--- src/rtl/mac_reg_pkg.sv ---
`default_nettype none
// +----------------------------------------------------------------------------+
// | mac_reg_pkg : MAC host register indices and state types for the bus master |
// | Revision    : 1.0                                                          |
// +----------------------------------------------------------------------------+
package mac_reg_pkg;

    localparam logic [6:0] REG_CPU_RD_ADDR   = 7'd28;
    localparam logic [6:0] REG_CPU_RD_APPLY  = 7'd29;
    localparam logic [6:0] REG_CPU_RD_GRANT  = 7'd30;
    localparam logic [6:0] REG_CPU_RD_DOUT_L = 7'd31;
    localparam logic [6:0] REG_CPU_RD_DOUT_H = 7'd32;

    typedef enum logic [3:0] {
        S_IDLE     = 4'd0,
        S_WR       = 4'd1,
        S_RD       = 4'd2,
        S_RDCAP    = 4'd3,
        S_RM_ADDR  = 4'd4,
        S_RM_APPLY = 4'd5,
        S_RM_POLL  = 4'd6,
        S_RM_LO    = 4'd7,
        S_RM_HI    = 4'd8,
        S_RM_CLR   = 4'd9,
        S_RSP      = 4'd10
    } state_t;

    typedef enum logic [1:0] {
        PH_IDLE    = 2'd0,
        PH_ACCESS  = 2'd1,
        PH_CAPTURE = 2'd2
    } phase_t;

    function automatic logic [7:0] byte_addr(input logic [6:0] idx);
        return {idx, 1'b0};
    endfunction

endpackage
`default_nettype wire

--- src/rtl/reg_bus_cycle.sv ---
`default_nettype none
// +----------------------------------------------------------------------------+
// | reg_bus_cycle : single CSB/WRB access engine with one-cycle read capture   |
// | Revision      : 1.0                                                        |
// +----------------------------------------------------------------------------+
module reg_bus_cycle
    import mac_reg_pkg::*;
(
    input  logic        Clk_reg,
    input  logic        Reset,
    input  logic        start,
    input  logic        write,
    input  logic [6:0]  idx,
    input  logic [15:0] wdata,
    output logic        busy,
    output logic        done,
    output logic [15:0] rdata,
    output logic        CSB,
    output logic        WRB,
    output logic [7:0]  CA,
    output logic [15:0] CD_wr,
    input  logic [15:0] CD_rd
);

    phase_t r_phase;

    always_ff @(posedge Clk_reg or posedge Reset) begin
        if (Reset) begin
            r_phase <= PH_IDLE;
            CSB     <= 1'b1;
            WRB     <= 1'b1;
            CA      <= 8'h00;
            CD_wr   <= 16'h0000;
        end else begin
            case (r_phase)
                PH_IDLE: begin
                    if (start) begin
                        CSB     <= 1'b0;
                        WRB     <= ~write;
                        CA      <= byte_addr(idx);
                        if (write)
                            CD_wr <= wdata;
                        r_phase <= PH_ACCESS;
                    end
                end
                PH_ACCESS: begin
                    CSB     <= 1'b1;
                    WRB     <= 1'b1;
                    // WRB low here marks a write: nothing to capture afterwards
                    r_phase <= WRB ? PH_CAPTURE : PH_IDLE;
                end
                PH_CAPTURE: r_phase <= PH_IDLE;
                default:    r_phase <= PH_IDLE;
            endcase
        end
    end

    assign busy  = (r_phase != PH_IDLE);
    assign done  = ((r_phase == PH_ACCESS) && !WRB) || (r_phase == PH_CAPTURE);
    assign rdata = CD_rd;

endmodule
`default_nettype wire

--- src/rtl/reg_bus_master.sv ---
`default_nettype none
// +----------------------------------------------------------------------------+
// | reg_bus_master : MAC register bus initiator; REG_MASTER_RMON_EN adds RMON  |
// | Revision       : 1.0                                                       |
// +----------------------------------------------------------------------------+
module reg_bus_master
    import mac_reg_pkg::*;
#(
    parameter int unsigned POLL_LIMIT = 255
) (
    input  logic        Clk_reg,
    input  logic        Reset,
    input  logic        cmd_valid,
    output logic        cmd_ready,
    input  logic        cmd_write,
    input  logic        cmd_rmon,
    input  logic [6:0]  cmd_addr,
    input  logic [15:0] cmd_wdata,
    output logic        rsp_valid,
    input  logic        rsp_ready,
    output logic [31:0] rsp_data,
    output logic        rsp_timeout,
    output logic        CSB,
    output logic        WRB,
    output logic [7:0]  CA,
    output logic [15:0] CD_wr,
    input  logic [15:0] CD_rd
);

    state_t      r_state;
    state_t      w_next;
    logic        r_write;
    logic [6:0]  r_addr;
    logic [15:0] r_wdata;
    logic [31:0] r_rsp_data;
    logic        w_accept;
    logic        w_start;
    logic        w_bus_write;
    logic [6:0]  w_bus_idx;
    logic [15:0] w_bus_wdata;
    logic        w_busy;
    logic        w_done;
    logic [15:0] w_rdata;

`ifdef REG_MASTER_RMON_EN
    logic [15:0] r_poll_cnt;
    logic        r_timeout;
    logic        w_poll_last;

    assign w_poll_last = (32'(r_poll_cnt) + 32'd1 >= POLL_LIMIT);
`endif

    assign w_accept = (r_state == S_IDLE) && cmd_valid;

    always_comb begin
        w_next      = r_state;
        w_start     = 1'b0;
        w_bus_write = r_write;
        w_bus_idx   = r_addr;
        w_bus_wdata = r_wdata;
        case (r_state)
            S_IDLE: begin
                if (cmd_valid) begin
`ifdef REG_MASTER_RMON_EN
                    if (cmd_rmon && !cmd_write)
                        w_next = S_RM_ADDR;
                    else
`endif
                        w_next = cmd_write ? S_WR : S_RD;
                end
            end
            S_WR: begin
                w_start = !w_busy;
                if (w_done)
                    w_next = S_RSP;
            end
            S_RD: begin
                w_start = !w_busy;
                if (w_busy)
                    w_next = S_RDCAP;
            end
            S_RDCAP: begin
                if (w_done)
                    w_next = S_RSP;
            end
`ifdef REG_MASTER_RMON_EN
            S_RM_ADDR: begin
                w_start     = !w_busy;
                w_bus_write = 1'b1;
                w_bus_idx   = REG_CPU_RD_ADDR;
                w_bus_wdata = {10'd0, r_addr[5:0]};
                if (w_done)
                    w_next = S_RM_APPLY;
            end
            S_RM_APPLY: begin
                w_start     = !w_busy;
                w_bus_write = 1'b1;
                w_bus_idx   = REG_CPU_RD_APPLY;
                w_bus_wdata = 16'h0001;
                if (w_done)
                    w_next = S_RM_POLL;
            end
            S_RM_POLL: begin
                w_start     = !w_busy;
                w_bus_write = 1'b0;
                w_bus_idx   = REG_CPU_RD_GRANT;
                // a grant on the last permitted poll still wins over the timeout
                if (w_done) begin
                    if (w_rdata[0])
                        w_next = S_RM_LO;
                    else if (w_poll_last)
                        w_next = S_RM_CLR;
                end
            end
            S_RM_LO: begin
                w_start     = !w_busy;
                w_bus_write = 1'b0;
                w_bus_idx   = REG_CPU_RD_DOUT_L;
                if (w_done)
                    w_next = S_RM_HI;
            end
            S_RM_HI: begin
                w_start     = !w_busy;
                w_bus_write = 1'b0;
                w_bus_idx   = REG_CPU_RD_DOUT_H;
                if (w_done)
                    w_next = S_RM_CLR;
            end
            S_RM_CLR: begin
                w_start     = !w_busy;
                w_bus_write = 1'b1;
                w_bus_idx   = REG_CPU_RD_APPLY;
                w_bus_wdata = 16'h0000;
                if (w_done)
                    w_next = S_RSP;
            end
`endif
            S_RSP: begin
                if (rsp_ready)
                    w_next = S_IDLE;
            end
            default: w_next = S_IDLE;
        endcase
    end

    always_ff @(posedge Clk_reg or posedge Reset) begin
        if (Reset) begin
            r_state    <= S_IDLE;
            r_write    <= 1'b0;
            r_addr     <= 7'd0;
            r_wdata    <= 16'h0000;
            r_rsp_data <= 32'h0;
        end else begin
            r_state <= w_next;
            if (w_accept) begin
                r_write    <= cmd_write;
                r_addr     <= cmd_addr;
                r_wdata    <= cmd_wdata;
                r_rsp_data <= 32'h0;
            end
            if (w_done) begin
                case (r_state)
                    S_RDCAP: r_rsp_data <= {16'h0000, w_rdata};
`ifdef REG_MASTER_RMON_EN
                    S_RM_LO: r_rsp_data[15:0]  <= w_rdata;
                    S_RM_HI: r_rsp_data[31:16] <= w_rdata;
`endif
                    default: ;
                endcase
            end
        end
    end

`ifdef REG_MASTER_RMON_EN
    always_ff @(posedge Clk_reg or posedge Reset) begin
        if (Reset) begin
            r_poll_cnt <= 16'd0;
            r_timeout  <= 1'b0;
        end else if (w_accept) begin
            r_poll_cnt <= 16'd0;
            r_timeout  <= 1'b0;
        end else if ((r_state == S_RM_POLL) && w_done && !w_rdata[0]) begin
            if (w_poll_last)
                r_timeout <= 1'b1;
            else
                r_poll_cnt <= r_poll_cnt + 16'd1;
        end
    end

    assign rsp_timeout = r_timeout;
`else
    logic w_unused;
    assign w_unused    = cmd_rmon ^ (POLL_LIMIT == 0);
    assign rsp_timeout = 1'b0;
`endif

    assign cmd_ready = (r_state == S_IDLE);
    assign rsp_valid = (r_state == S_RSP);
    assign rsp_data  = r_rsp_data;

    reg_bus_cycle u_cycle (
        .Clk_reg (Clk_reg),
        .Reset   (Reset),
        .start   (w_start),
        .write   (w_bus_write),
        .idx     (w_bus_idx),
        .wdata   (w_bus_wdata),
        .busy    (w_busy),
        .done    (w_done),
        .rdata   (w_rdata),
        .CSB     (CSB),
        .WRB     (WRB),
        .CA      (CA),
        .CD_wr   (CD_wr),
        .CD_rd   (CD_rd)
    );

endmodule
`default_nettype wire

--- config.mk ---
export PLATFORM = asap7
export DESIGN_NAME = reg_bus_master
export DESIGN_NICKNAME = d
export VERILOG_FILES = /design/src/rtl/mac_reg_pkg.sv /design/src/rtl/reg_bus_cycle.sv /design/src/rtl/reg_bus_master.sv
export SDC_FILE = /design/constraint.sdc
export NUM_CORES = 1
export LEC_CHECK = 0
export CAP_MARGIN = 10
export CORE_MARGIN = 2
export CORE_UTILIZATION = 40
export CORNER = BC
export DETAILED_ROUTE_END_ITERATION = 8
export DONT_BUFFER_PORTS = 1
export PLACE_DENSITY_LB_ADDON = 0.2
export SLEW_MARGIN = 0
export SYNTH_ARGS = -nofsm -noshare
export SYNTH_HDL_FRONTEND = slang
export SYNTH_HIERARCHICAL = 1
export SYNTH_MINIMUM_KEEP_SIZE = 0
export SYNTH_SLANG_ARGS = --single-unit
--- constraint.sdc ---
# times in ps, capacitances in fF
create_clock -name Clk_reg -period 370 [get_ports Clk_reg]
set_clock_uncertainty 10 [all_clocks]
set_input_delay 37 -clock Clk_reg [delete_from_list [all_inputs] [get_ports Clk_reg]]
set_output_delay 37 -clock Clk_reg [all_outputs]
set_load 10 [all_outputs]
* Word-level counts from Yosys, hierarchy flattened
Cells that the tools add are included.
** Storage, ports and cells
- Register bits after elaboration :: 87
- Input bits :: 45
- Output and inout bits :: 61
** Cells by class
- Equality and inequality tests :: 11
- Multiplexer cells :: 17
- Bitwise logic cells :: 1
- Reduce and logical (&&, ||, !) cells :: 15
** Operators by type and width (count)
- $mux W32 :: 3
- $mux W4 :: 4
- $pmux W4 S4 :: 1
- $eq A4 B2 Y1 const B :: 2
- $mux W2 :: 3
- $ne A2 B1 Y1 const B :: 3
- $eq A4 B1 Y1 const B :: 1
- $eq A4 B4 Y1 const B :: 1
- $logic_not A4 Y1 :: 1
- $ne A2 B2 Y1 const B :: 2
- $pmux W1 S2 :: 2
- $pmux W2 S2 :: 1
- $reduce_and A2 Y1 :: 2
- $reduce_and A4 Y1 :: 1
- $reduce_bool A2 Y1 :: 2
- $reduce_or A2 Y1 :: 2
- $mux W1 :: 3
- $reduce_and A3 Y1 :: 1
- $eq A2 B1 Y1 const B :: 1
- $eq A2 B2 Y1 const B :: 1
- $logic_and A1 B1 Y1 :: 2
- $logic_not A1 Y1 :: 2
- $logic_not A2 Y1 :: 1
- $logic_or A1 B1 Y1 :: 1
- $not A1 Y1 :: 1

* Depth between registers and ports, before layout
Gate-level depths: netlist of the first run.
- Depth in word-level cells :: 5
- Gate-level depth with buffers :: 9
- Mapped depth without buffers :: 7

* Cells and area by module
The synthesis of the first run kept the hierarchy.
** By module, submodules not included
- reg_bus_master :: instances 1, cells each 242, area an instance 36.946 sq um
- reg_bus_cycle :: instances 1, cells each 135, area an instance 19.216 sq um

* Worst setup path before layout of the first run
OpenSTA, ideal clock, no wires.
- Path type :: register to register
- Start :: reg r_state[0]
- End :: reg u_cycle.CD_wr[8]
- Setup time :: 14.7 ps
- Data arrival time :: 198.4 ps
- Slack :: 146.9 ps
- Stages on the path, launching flop included :: 7
- Clock period less this slack :: 223.1 ps
- Cell sequence :: DFFASRHQNx1 -> XOR2x2 -> AND3x1 -> AND4x2 -> BUFx6f -> OR2x2 -> OA21x2
** Between the ends
- Word-level cells in the longest chain between the ends :: 4
- Elaborated cells on any way between the ends :: 5
** RTL lines
- start: declaration :: RTL line reg_bus_master.sv:30 : state_t r_state;
- start signal: assignment :: RTL line reg_bus_master.sv:154 : r_state <= w_next;
- $eq A4 B2 Y1 or $eq A4 B1 Y1 (tied branches) :: RTL line reg_bus_master.sv:61 : case (r_state)
- $reduce_or A2 Y1 (no line) *
- $mux W1 *
- net w_start :: RTL line reg_bus_master.sv:37 : logic w_start;
- $reduce_and A3 Y1 (no line) *
- end signal: assignment :: RTL line reg_bus_cycle.sv:42 : CD_wr <= wdata;
- end: declaration :: RTL line reg_bus_cycle.sv:21 : output logic [15:0] CD_wr,
Mark *: on every way through the listed nets, which the timed path passes. The rest lies on a longest branch.
A chain may end at the register's enable or synchronous reset.

* Final worst setup path of the first run
- Start :: reg u_cycle.r_phase[0]
- End :: reg r_rsp_data[13] (netlist: rsp_data[13])
** Between the ends
- Word-level cells in the longest chain between the ends :: 4
- Elaborated cells on any way between the ends :: 5
** RTL lines
- start: declaration :: RTL line reg_bus_cycle.sv:25 : phase_t r_phase;
- start signal: assignment :: RTL line reg_bus_cycle.sv:50 : r_phase <= WRB ? PH_CAPTURE : PH_IDLE;
- $eq A2 B1 Y1 :: RTL line reg_bus_cycle.sv:59 : assign done = ((r_phase == PH_ACCESS) && !WRB) || (r_phase == PH_CAPTURE);
- $logic_and A1 B1 Y1 :: RTL line reg_bus_cycle.sv:59
- $logic_or A1 B1 Y1 * :: RTL line reg_bus_cycle.sv:59
- net w_done :: RTL line reg_bus_master.sv:42 : logic w_done;
- $mux W32 * :: RTL line reg_bus_master.sv:161 : if (w_done) begin
- end signal: assignment :: RTL line reg_bus_master.sv:163 : S_RDCAP: r_rsp_data <= {16'h0000, w_rdata};
- end: declaration :: RTL line reg_bus_master.sv:35 : logic [31:0] r_rsp_data;
Marked as above.

==> impl_metrics.json, run 1 <==
{
  "fin_nets": 566,
  "die_w_um": 15.8,
  "fp-row-count": 43,
  "powerDensity_nw_per_um2": 27400,
  "crit_arrival_ps": 321,
  "drive_above_1_share_pct": 38.4,
  "die_y_um": 15.8,
  "setup.worst_path.class": "reg2reg",
  "timing.final.ws_setup_ps": 74.1,
  "cp_max_fo": 32,
  "cts_tree": "built",
  "r2r-start": "u_cycle/r_phase[0]",
  "routed_wl_mm": 1.18,
  "final_cell_mix": "89 x INVx1, 86 x DFFASRHQNx1, 86 x TIEHIx1, 84 x BUFx2, 50 x OA21x2",
  "grt_pass1_wl_mm": 1.84,
  "gr-total-overflow": 0,
  "wl_per_cell_um": 1.93,
  "clk_pin_slew_ps": 19,
  "core-area_um2": 137,
  "rsz0062_at_grt": "false",
  "antennaDiodeCount": 0,
  "drtIter0Drc": 86,
  "post_cts_resized": 0,
  "worstSetupEndpointType": "register",
  "min_from": "cmd_wdata[1]",
  "hold_viol_final": 0,
  "cp-start-kind": "register",
  "clk_path_buf_depth": 2,
  "synthTopCellsByArea": "DFFASRHQNx1 58%, OA21x2 9.1%, INVx1 7.0%",
  "drtAntennaViolNets": 0,
  "ys.warnings.count": 33,
  "setup_viol": 0,
  "whs_path_depth": 3,
  "vdd_drop_max_v": 0.00668,
  "gp_congestion": 0.553,
  "netlist_instances": 377,
  "post-place-ws_ps": 92.8,
  "tightestPinTransition_ps": 193,
  "cts.sinks": 86,
  "die_area_um2": 251,
  "portBuffers": 0,
  "dr_total_vias": 3614,
  "post-route-period-util_pct": 80.0,
  "yosys.area.top_type_share_pct": 58.0,
  "cap_violations": 0,
  "r2r_end": "rsp_data[13]",
  "slew_violations": 0,
  "p_leak_uw": 0.0295,
  "reg2reg_depth": 7,
  "status": "finished, final reports clean",
  "hold_class": "in2reg",
  "fin_crit_ps": 296,
  "clkLatencyLatePin_ps": 47,
  "nFillCells": 749,
  "vias_per_cell": 5.91,
  "post-dp-hpwl_um": 804,
  "grt_pass1_vias": 3472,
  "required_ps": 395,
  "grt_max_degree": 60,
  "cts_root_buf": "BUFx4",
  "layout_commonest_cell": "INVx1",
  "setup-tns-final_ps": 0,
  "synth.distinct_cells": 29,
  "ys_ff_latch": 86,
  "gr-usage-all-layers_pct": 5.86,
  "post-route-drc-count": 0,
  "first_pass_iters": 4,
  "syn_to_final_growth_pct": 20.0,
  "start_util_pct": 41.1,
  "yosysSeqAreaShare_pct": 58.0,
  "slew_headroom_pct": 39.7,
  "fmax_ghz": 3.38,
  "synth_top_cell_by_area": "DFFASRHQNx1",
  "cts_buffers": 9,
  "netlist_area_um2": 56.2,
  "syn_avg_cell_area_um2": 0.149,
  "io_pins": 106,
  "ff2ff_setup_slack_ps": 74,
  "min_to": "r_wdata[1]",
  "h-tree-depth": 3
}
where the power goes:
part	internal (uW)	switching (uW)	leakage, uW	total [uW]
clock	136	117	0.00171	252
sequential	529	57.0	0.00992	586
combinational	413	594	0.0179	1010
sequential cells by signal, indices dropped and copies added, names as in the netlist:
signal,cells
u_cycle/CA,7
u_cycle/r_phase,2
r_write,1
r_addr,7
rsp_data,32
u_cycle/CSB,1
r_state,3
r_wdata,16
u_cycle/WRB,1
u_cycle/CD_wr,16
critical path: stages, from the launching register on:
cell         delay, ps
DFFASRHQNx1         61
INVx1               20
AND3x1              18
AO21x1              22
AND3x4              31
OAI21x1             63
AO32x1              36
BUFx2               14
routing by layer:
layer / vias up / track usage, % / wire (um)
M7: - / 0 / 0
M6: 0 / 0 / 0
M5: 0 / 2.25 / 60
M4: 54 / 3.94 / 172
M3: 236 / 11.2 / 527
M2: 1973 / 11.6 / 421
M1: 1351 / - / -
cells by family (layout without fill, tap and decap cells):
kind of cell | Yosys count | count (layout) | share of synthesized area [%]
compound gates | 99 | 99 | 17.8
xor+xnor | 1 | 1 | 0.286
buf+inv | 130 | 195 | 13.4
flops | 86 | 86 | 58.0
other cells | 4 | 88 | 0.312
simple gates | 57 | 57 | 10.1
timing repair:
item	in CTS	in global routing
hold endpoints to repair	42	0
setup buffers	0	0
endpoints found under the setup margin	0	0
hold buffers	83	0
metrics by stage:
step	utilization, %	cell area [um2]	hold slack (ps)	std cells	power (uW)
3_3_place_gp	43.4	59.3	32.0	513	1490
2_1_floorplan	-	59.8	31.9	461	1470
4_1_cts	49.3	67.4	1.20	612	1860
5_1_grt	49.3	67.4	0.0301	612	1910
6_report	49.3	67.4	3.47	612	1840
3_5_place_dp	43.4	59.3	32.1	513	1500
worst max-delay path by stage:
stage	startpoint	to	depth (start not counted)
6_report	u_cycle/r_phase[0]	rsp_data[13]	7
5_1_grt	r_state[3]	cmd_ready	4
4_1_cts	r_state[3]	cmd_ready	4
3_5_place_dp	u_cycle/r_phase[0]	rsp_data[15]	6
3_3_place_gp	u_cycle/r_phase[0]	rsp_data[13]	6
2_1_floorplan	r_state[0]	u_cycle/CD_wr[8]	6
cells in the mapped netlist:
cell         count
BUFx3            5
DFFASRHQNx1     86
BUFx2           24
AND3x1           8
INVx1           90
AND4x2           1
INVx6            1
OR2x2           17
AOI21x1          2
OR2x4            7
NAND2x1          1
AND3x4           1
OAI21x1          1
BUFx6f           7
NAND3x2          1
AND2x2          16
OR4x1            1
TIEHIx1          2
NAND2x2          2
BUFx4f           1
OA21x2          50
OR3x1            1
XOR2x2           1
INVx5            1
AO32x1          18
AO21x1          28
INVx2            1
AND4x1           1
TIELOx1          2
final cells by class:
class	count	area, um2	share of cell area (%)
clock inverter	1	0.0875	0.130
sequential	86	32.6	48.4
inverter	93	4.23	6.27
tap	86	2.51	3.72
clock buffer	15	1.98	2.94
tie	88	3.85	5.71
timing repair buffer	86	6.31	9.36
multi-input combinational	157	15.8	23.5
Note: power is estimated with default switching activity, not from simulation.
==> run 2, diff against run 1 <==
Clock period 370 ps to 240 ps, I/O delays scaled along.
==> run 2 against run 1 <==
Against the previous run: critical path depth grew 1; sequential cell count is the same; core utilization grew 3.8 points; die area is the same; design area grew 7.6%; register-to-register slack lost 70 ps; global-route usage grew 0.23 points; combinational power grew 62%; total power grew 56%; first-iteration DRC count grew 7.0%; critical path type unchanged; largest cell class unchanged.
==> impl_metrics.json, run 2 (synthesis results as in run 1) <==
{
  "status": "finished, final reports clean",
  "hold_class": "in2reg",
  "drtIter0Drc": 92,
  "fmax_ghz": 4.23,
  "drive_above_1_share_pct": 45.8,
  "slew_headroom_pct": 66.4,
  "largest_reg_flops": 32,
  "post-route-period-util_pct": 98.4,
  "cp_max_fo": 32,
  "wl_per_cell_um": 1.86,
  "fin_crit_ps": 236,
  "first_pass_iters": 4,
  "vias_per_cell": 5.76,
  "powerDensity_nw_per_um2": 39600,
  "cts_buffers": 9,
  "crit_arrival_ps": 261,
  "die_y_um": 15.8,
  "hold_viol_final": 0,
  "slew_violations": 0,
  "clk_path_buf_depth": 2,
  "cts_root_buf": "BUFx4",
  "antennaDiodeCount": 0,
  "slowest_delay_ps": 54,
  "final_cell_mix": "140 x BUFx2, 88 x INVx1, 86 x DFFASRHQNx1, 86 x TIEHIx1, 50 x OA21x2",
  "worst-path-buf-inv": 3,
  "setup_viol": 0,
  "gp_congestion": 0.551,
  "h-tree-depth": 3,
  "die_area_um2": 251,
  "worstSetupEndpointType": "register",
  "crit_chain": "BUFx3 > AND3x1 > AO21x1 > AND3x4 > OAI21x1 > BUFx6f > AO32x1 > BUFx2",
  "clk_pin_slew_ps": 19,
  "io_pins": 106,
  "layout_commonest_cell": "BUFx2",
  "path_delay_family": "compound AO/OA/AOI/OAI gates",
  "portBuffers": 0,
  "min_to": "r_wdata[10]",
  "vdd_drop_max_v": 0.00977,
  "grt_pass1_wl_mm": 1.91,
  "post-dp-hpwl_um": 829,
  "ff2ff_setup_slack_ps": 4,
  "grt_pass1_vias": 3751,
  "tightestPinTransition_ps": 107,
  "p_leak_uw": 0.0332,
  "reg2reg_depth": 8,
  "fp-row-count": 43,
  "core-area_um2": 137,
  "syn_to_final_growth_pct": 29.2,
  "setup.worst_path.class": "reg2reg",
  "cap_violations": 0,
  "cp_slowest_cell": "DFFASRHQNx1",
  "post-route-drc-count": 0,
  "whs_ps": 2.96,
  "routed_wl_mm": 1.26,
  "min_from": "cmd_wdata[10]",
  "clkLatencyLatePin_ps": 47,
  "required_ps": 265,
  "gr-usage-all-layers_pct": 6.10,
  "cts.sinks": 86,
  "die_w_um": 15.8,
  "placed_area_um2": 60.2,
  "cp-start-kind": "register",
  "dr_total_vias": 3920,
  "grt_max_degree": 33,
  "r2r-start": "u_cycle/r_phase[1]",
  "crit_cells": 8,
  "whs_path_depth": 4,
  "nFillCells": 753,
  "drtAntennaViolNets": 0,
  "gr-total-overflow": 0,
  "design_area_um2": 72.6,
  "fin_nets": 634,
  "start_util_pct": 41.1,
  "cts_tree": "built",
  "r2r_end": "rsp_data[13]"
}
-- run 2: through the flow --
step / utilization (%) / cells / setup slack, ps / power (uW) / TNS, ps
floorplan: - / 461 / 16.9 / 2270 / 0
global placement: 44.0 / 522 / 9.82 / 2320 / 0
detailed placement: 44.0 / 522 / 9.49 / 2330 / 0
CTS: 51.1 / 646 / 1.53 / 2860 / 0
global route: 53.1 / 680 / -0.151 / 2970 / -0.151
finish: 53.1 / 680 / 3.80 / 2870 / 0
-- run 2: power by group --
part	switching [uW]	total (uW)	internal, uW
sequential	71.7	886	814
clock	181	351	170
combinational	951	1640	686
total	1200	2870	1670
-- run 2: timing repair --
item | in CTS | in global routing
pin swaps | 0 | 2
gates cloned | 0 | 0
hold endpoints to repair | 83 | 30
hold buffers | 108 | 30
resized for setup | 1 | 2
setup endpoints to repair | 1 | 31
setup buffers | 0 | 4
-- run 2: routing by layer --
metal	global-route usage [%]	wire, um
M4	4.13	184
M3	12.0	575
M2	11.7	446
M7	0	0
M5	2.23	57
M6	0	0
-- run 2: worst max-delay path by stage --
| stage | from | endpoint | slack, ps |
|---|---|---|---|
| floorplan | r_state[0] | u_cycle/CD_wr[8] | 17 |
| global placement | u_cycle/r_phase[0] | u_cycle/CD_wr[9] | 10 |
| detailed placement | u_cycle/r_phase[0] | u_cycle/CD_wr[9] | 9 |
| CTS | r_state[1] | cmd_ready | 2 |
| global route | u_cycle/r_phase[1] | rsp_data[14] | -0.2 |
| finish | u_cycle/r_phase[1] | rsp_data[13] | 4 |
-- run 2: worst reg2reg max path: stages (launching register included) --
cell and delay (ps):
DFFASRHQNx1 54, BUFx3 23, AND3x1 12, AO21x1 21, AND3x4 25, OAI21x1 10
BUFx6f 18, AO32x1 38, BUFx2 14
-- run 2: area by class of cell --
cell class | count | area, um2 | share of cell area, %
Tap cell | 86 | 2.51 | 3.46
Clock inverter | 2 | 0.160 | 0.221
Clock buffer | 14 | 1.65 | 2.27
Inverter | 93 | 4.24 | 5.85
Tie cell | 88 | 3.85 | 5.31
Timing Repair Buffer | 154 | 11.6 | 16.0
Multi-Input combinational cell | 157 | 16.0 | 22.0
Sequential cell | 86 | 32.6 | 44.9
==> run 3, diff against run 2 <==
Settings changed: SETUP_SLACK_MARGIN set to 5.0.
==> run 3 against run 2 <==
Against the previous run: count of clock-buffer cells in the layout unchanged; die area unchanged; design area about the same; core utilization about the same.
==> impl_metrics.json, run 3 (synthesis results as in run 1) <==
{
  "status": "finished, final reports clean",
  "vias_per_cell": 5.78,
  "powerDensity_nw_per_um2": 38800,
  "drtAntennaViolNets": 0,
  "design_area_um2": 72.5,
  "wl_per_cell_um": 1.85,
  "slowest_delay_ps": 52,
  "crit_arrival_ps": 191,
  "layout_commonest_cell": "BUFx2",
  "vdd_drop_max_v": 0.00977,
  "power.total_uw": 2810,
  "fmax_ghz": 4.45,
  "clkLatencyLatePin_ps": 48,
  "drt-m2-wl_um": 447,
  "syn_to_final_growth_pct": 29.1,
  "reg2reg_depth": 7,
  "crit_cells": 4,
  "worst-path-buf-inv": 3,
  "largest_reg_flops": 32,
  "placed_area_um2": 60.2,
  "r2r_end": "rsp_data[12]",
  "setup_viol": 0,
  "dr_total_vias": 3922,
  "path_delay_family": "buffers and inverters",
  "clk_path_buf_depth": 2,
  "ff2ff_setup_slack_ps": 16,
  "start_util_pct": 41.1,
  "grt_pass1_vias": 3766,
  "fin_nets": 633,
  "antennaDiodeCount": 0,
  "timing.final.ws_setup_ps": 15.1,
  "post-place-ws_ps": 9.49,
  "swShare_pct": 42.2,
  "slew_headroom_pct": 65.7,
  "gp_congestion": 0.551,
  "setup.worst_path.class": "reg2out",
  "switching_power_uw": 1190,
  "cp-start-kind": "register",
  "hold_class": "in2reg",
  "die_area_um2": 251,
  "h-tree-depth": 3,
  "rsz0062_at_grt": "false",
  "setup-tns-final_ps": 0,
  "endpoint": "rsp_valid",
  "routed_wl_mm": 1.26,
  "final_cell_mix": "141 x BUFx2, 89 x INVx1, 86 x DFFASRHQNx1, 86 x TIEHIx1, 50 x OA21x2",
  "clk_pin_slew_ps": 19,
  "fin_crit_ps": 225,
  "startpoint": "r_state[3]",
  "crit_chain": "BUFx4f > INVx1 > AND3x1 > BUFx3",
  "hold_viol_final": 0,
  "cts_root_buf": "BUFx4",
  "power.share.clock_pct": 12.5,
  "wl_m4_um": 192,
  "cp_max_fo": 23,
  "fp-row-count": 43,
  "utilization_pct": 53.1,
  "gr-total-overflow": 0,
  "r2r-start": "u_cycle/r_phase[1]",
  "io_pins": 106,
  "drtIter0Drc": 88,
  "wl_m3_um": 562,
  "post-route-drc-count": 0,
  "cts.sinks": 86,
  "cts_buffers": 9,
  "portBuffers": 0,
  "drive_above_1_share_pct": 45.5,
  "worstSetupEndpointType": "output port",
  "die_w_um": 15.8,
  "cp_slowest_cell": "DFFASRHQNx1",
  "die_y_um": 15.8,
  "slew_violations": 0,
  "p_leak_uw": 0.0331,
  "required_ps": 206,
  "p_comb_share_pct": 56.0,
  "core-area_um2": 137,
  "p_seq_share_pct": 31.5,
  "cap_violations": 0,
  "gr-usage-all-layers_pct": 6.07,
  "first_pass_iters": 4,
  "grt_pass1_wl_mm": 1.91,
  "internal_power_uw": 1630,
  "tightestPinTransition_ps": 110,
  "post-dp-hpwl_um": 829,
  "nFillCells": 752,
  "grt_max_degree": 33,
  "cts_tree": "built",
  "post-route-period-util_pct": 93.7
}
run 3: cell types whose count changed in the layout (fill, tap and decap cells not counted):
cell	before	now
BUFx4f	0	1
BUFx3	14	10
INVx1	88	89
BUFx6f	2	3
INVx2	3	2
BUFx2	140	141
run 3: layer usage:
layer  up-vias  global-route usage, %  part of all wire (%)
M3         269                   11.7                    45
M6           0                      0                     0
M4          58                   4.11                    15
M2        2110                   11.9                    36
M1        1485                      -                     -
M7           -                      0                     0
M5           0                   2.35                   4.5
run 3: cell type report:
| class | count | area (um2) | share of cell area (%) |
|---|---|---|---|
| tie cells | 88 | 3.85 | 5.31 |
| clock buffers | 14 | 1.65 | 2.27 |
| flip-flops and latches | 86 | 32.6 | 45.0 |
| multi-input cells | 157 | 16.0 | 22.0 |
| clock inverters | 2 | 0.160 | 0.221 |
| well taps | 86 | 2.51 | 3.46 |
| inverters | 93 | 4.23 | 5.83 |
| repair buffers | 153 | 11.6 | 15.9 |
run 3: worst min-delay path by stage:
| stage | slack, ps | end | cells past startpoint | startpoint |
|---|---|---|---|---|
| floorplan | 19 | r_addr[0] | 1 | cmd_addr[0] |
| global placement | 18 | u_cycle/CA[6] | 1 | Reset |
| detailed placement | 18 | u_cycle/CA[6] | 1 | Reset |
| CTS | -12 | r_addr[0] | 3 | cmd_addr[0] |
| global route | 0.3 | r_wdata[12] | 4 | cmd_wdata[12] |
| finish | 2 | rsp_data[3] | 4 | CD_rd[3] |
run 3: timing repair:
action	4_1_cts	5_1_grt
hold buffers	109	30
gates cloned	0	0
endpoints found under the hold margin	83	23
pin swaps	0	1
gates resized for setup	2	2
endpoints found under the setup margin	1	24
setup buffers	0	2
run 3: power groups by stage:
stage	Combinational [uW]	Clock (uW)	Sequential, uW
floorplan	1370	0	899
global placement	1420	0	902
detailed placement	1430	0	903
CTS	1560	358	888
global route	1640	371	896
finish	1580	351	886
run 3: per-stage QoR:
step / cells / hold WS (ps)
finish: 679 / 2.30
global route: 679 / 0.279
detailed placement: 522 / 18.4
floorplan: 461 / 18.9
global placement: 522 / 18.2
CTS: 647 / -11.6
run 3: worst reg2reg max path, stage delays in order (launching register included):
cell,delay [ps]
DFFASRHQNx1,54
BUFx3,25
AND3x1,14
AO21x1,21
AND3x4,25
OAI21x1,10
BUFx6f,18
AO32x1,35
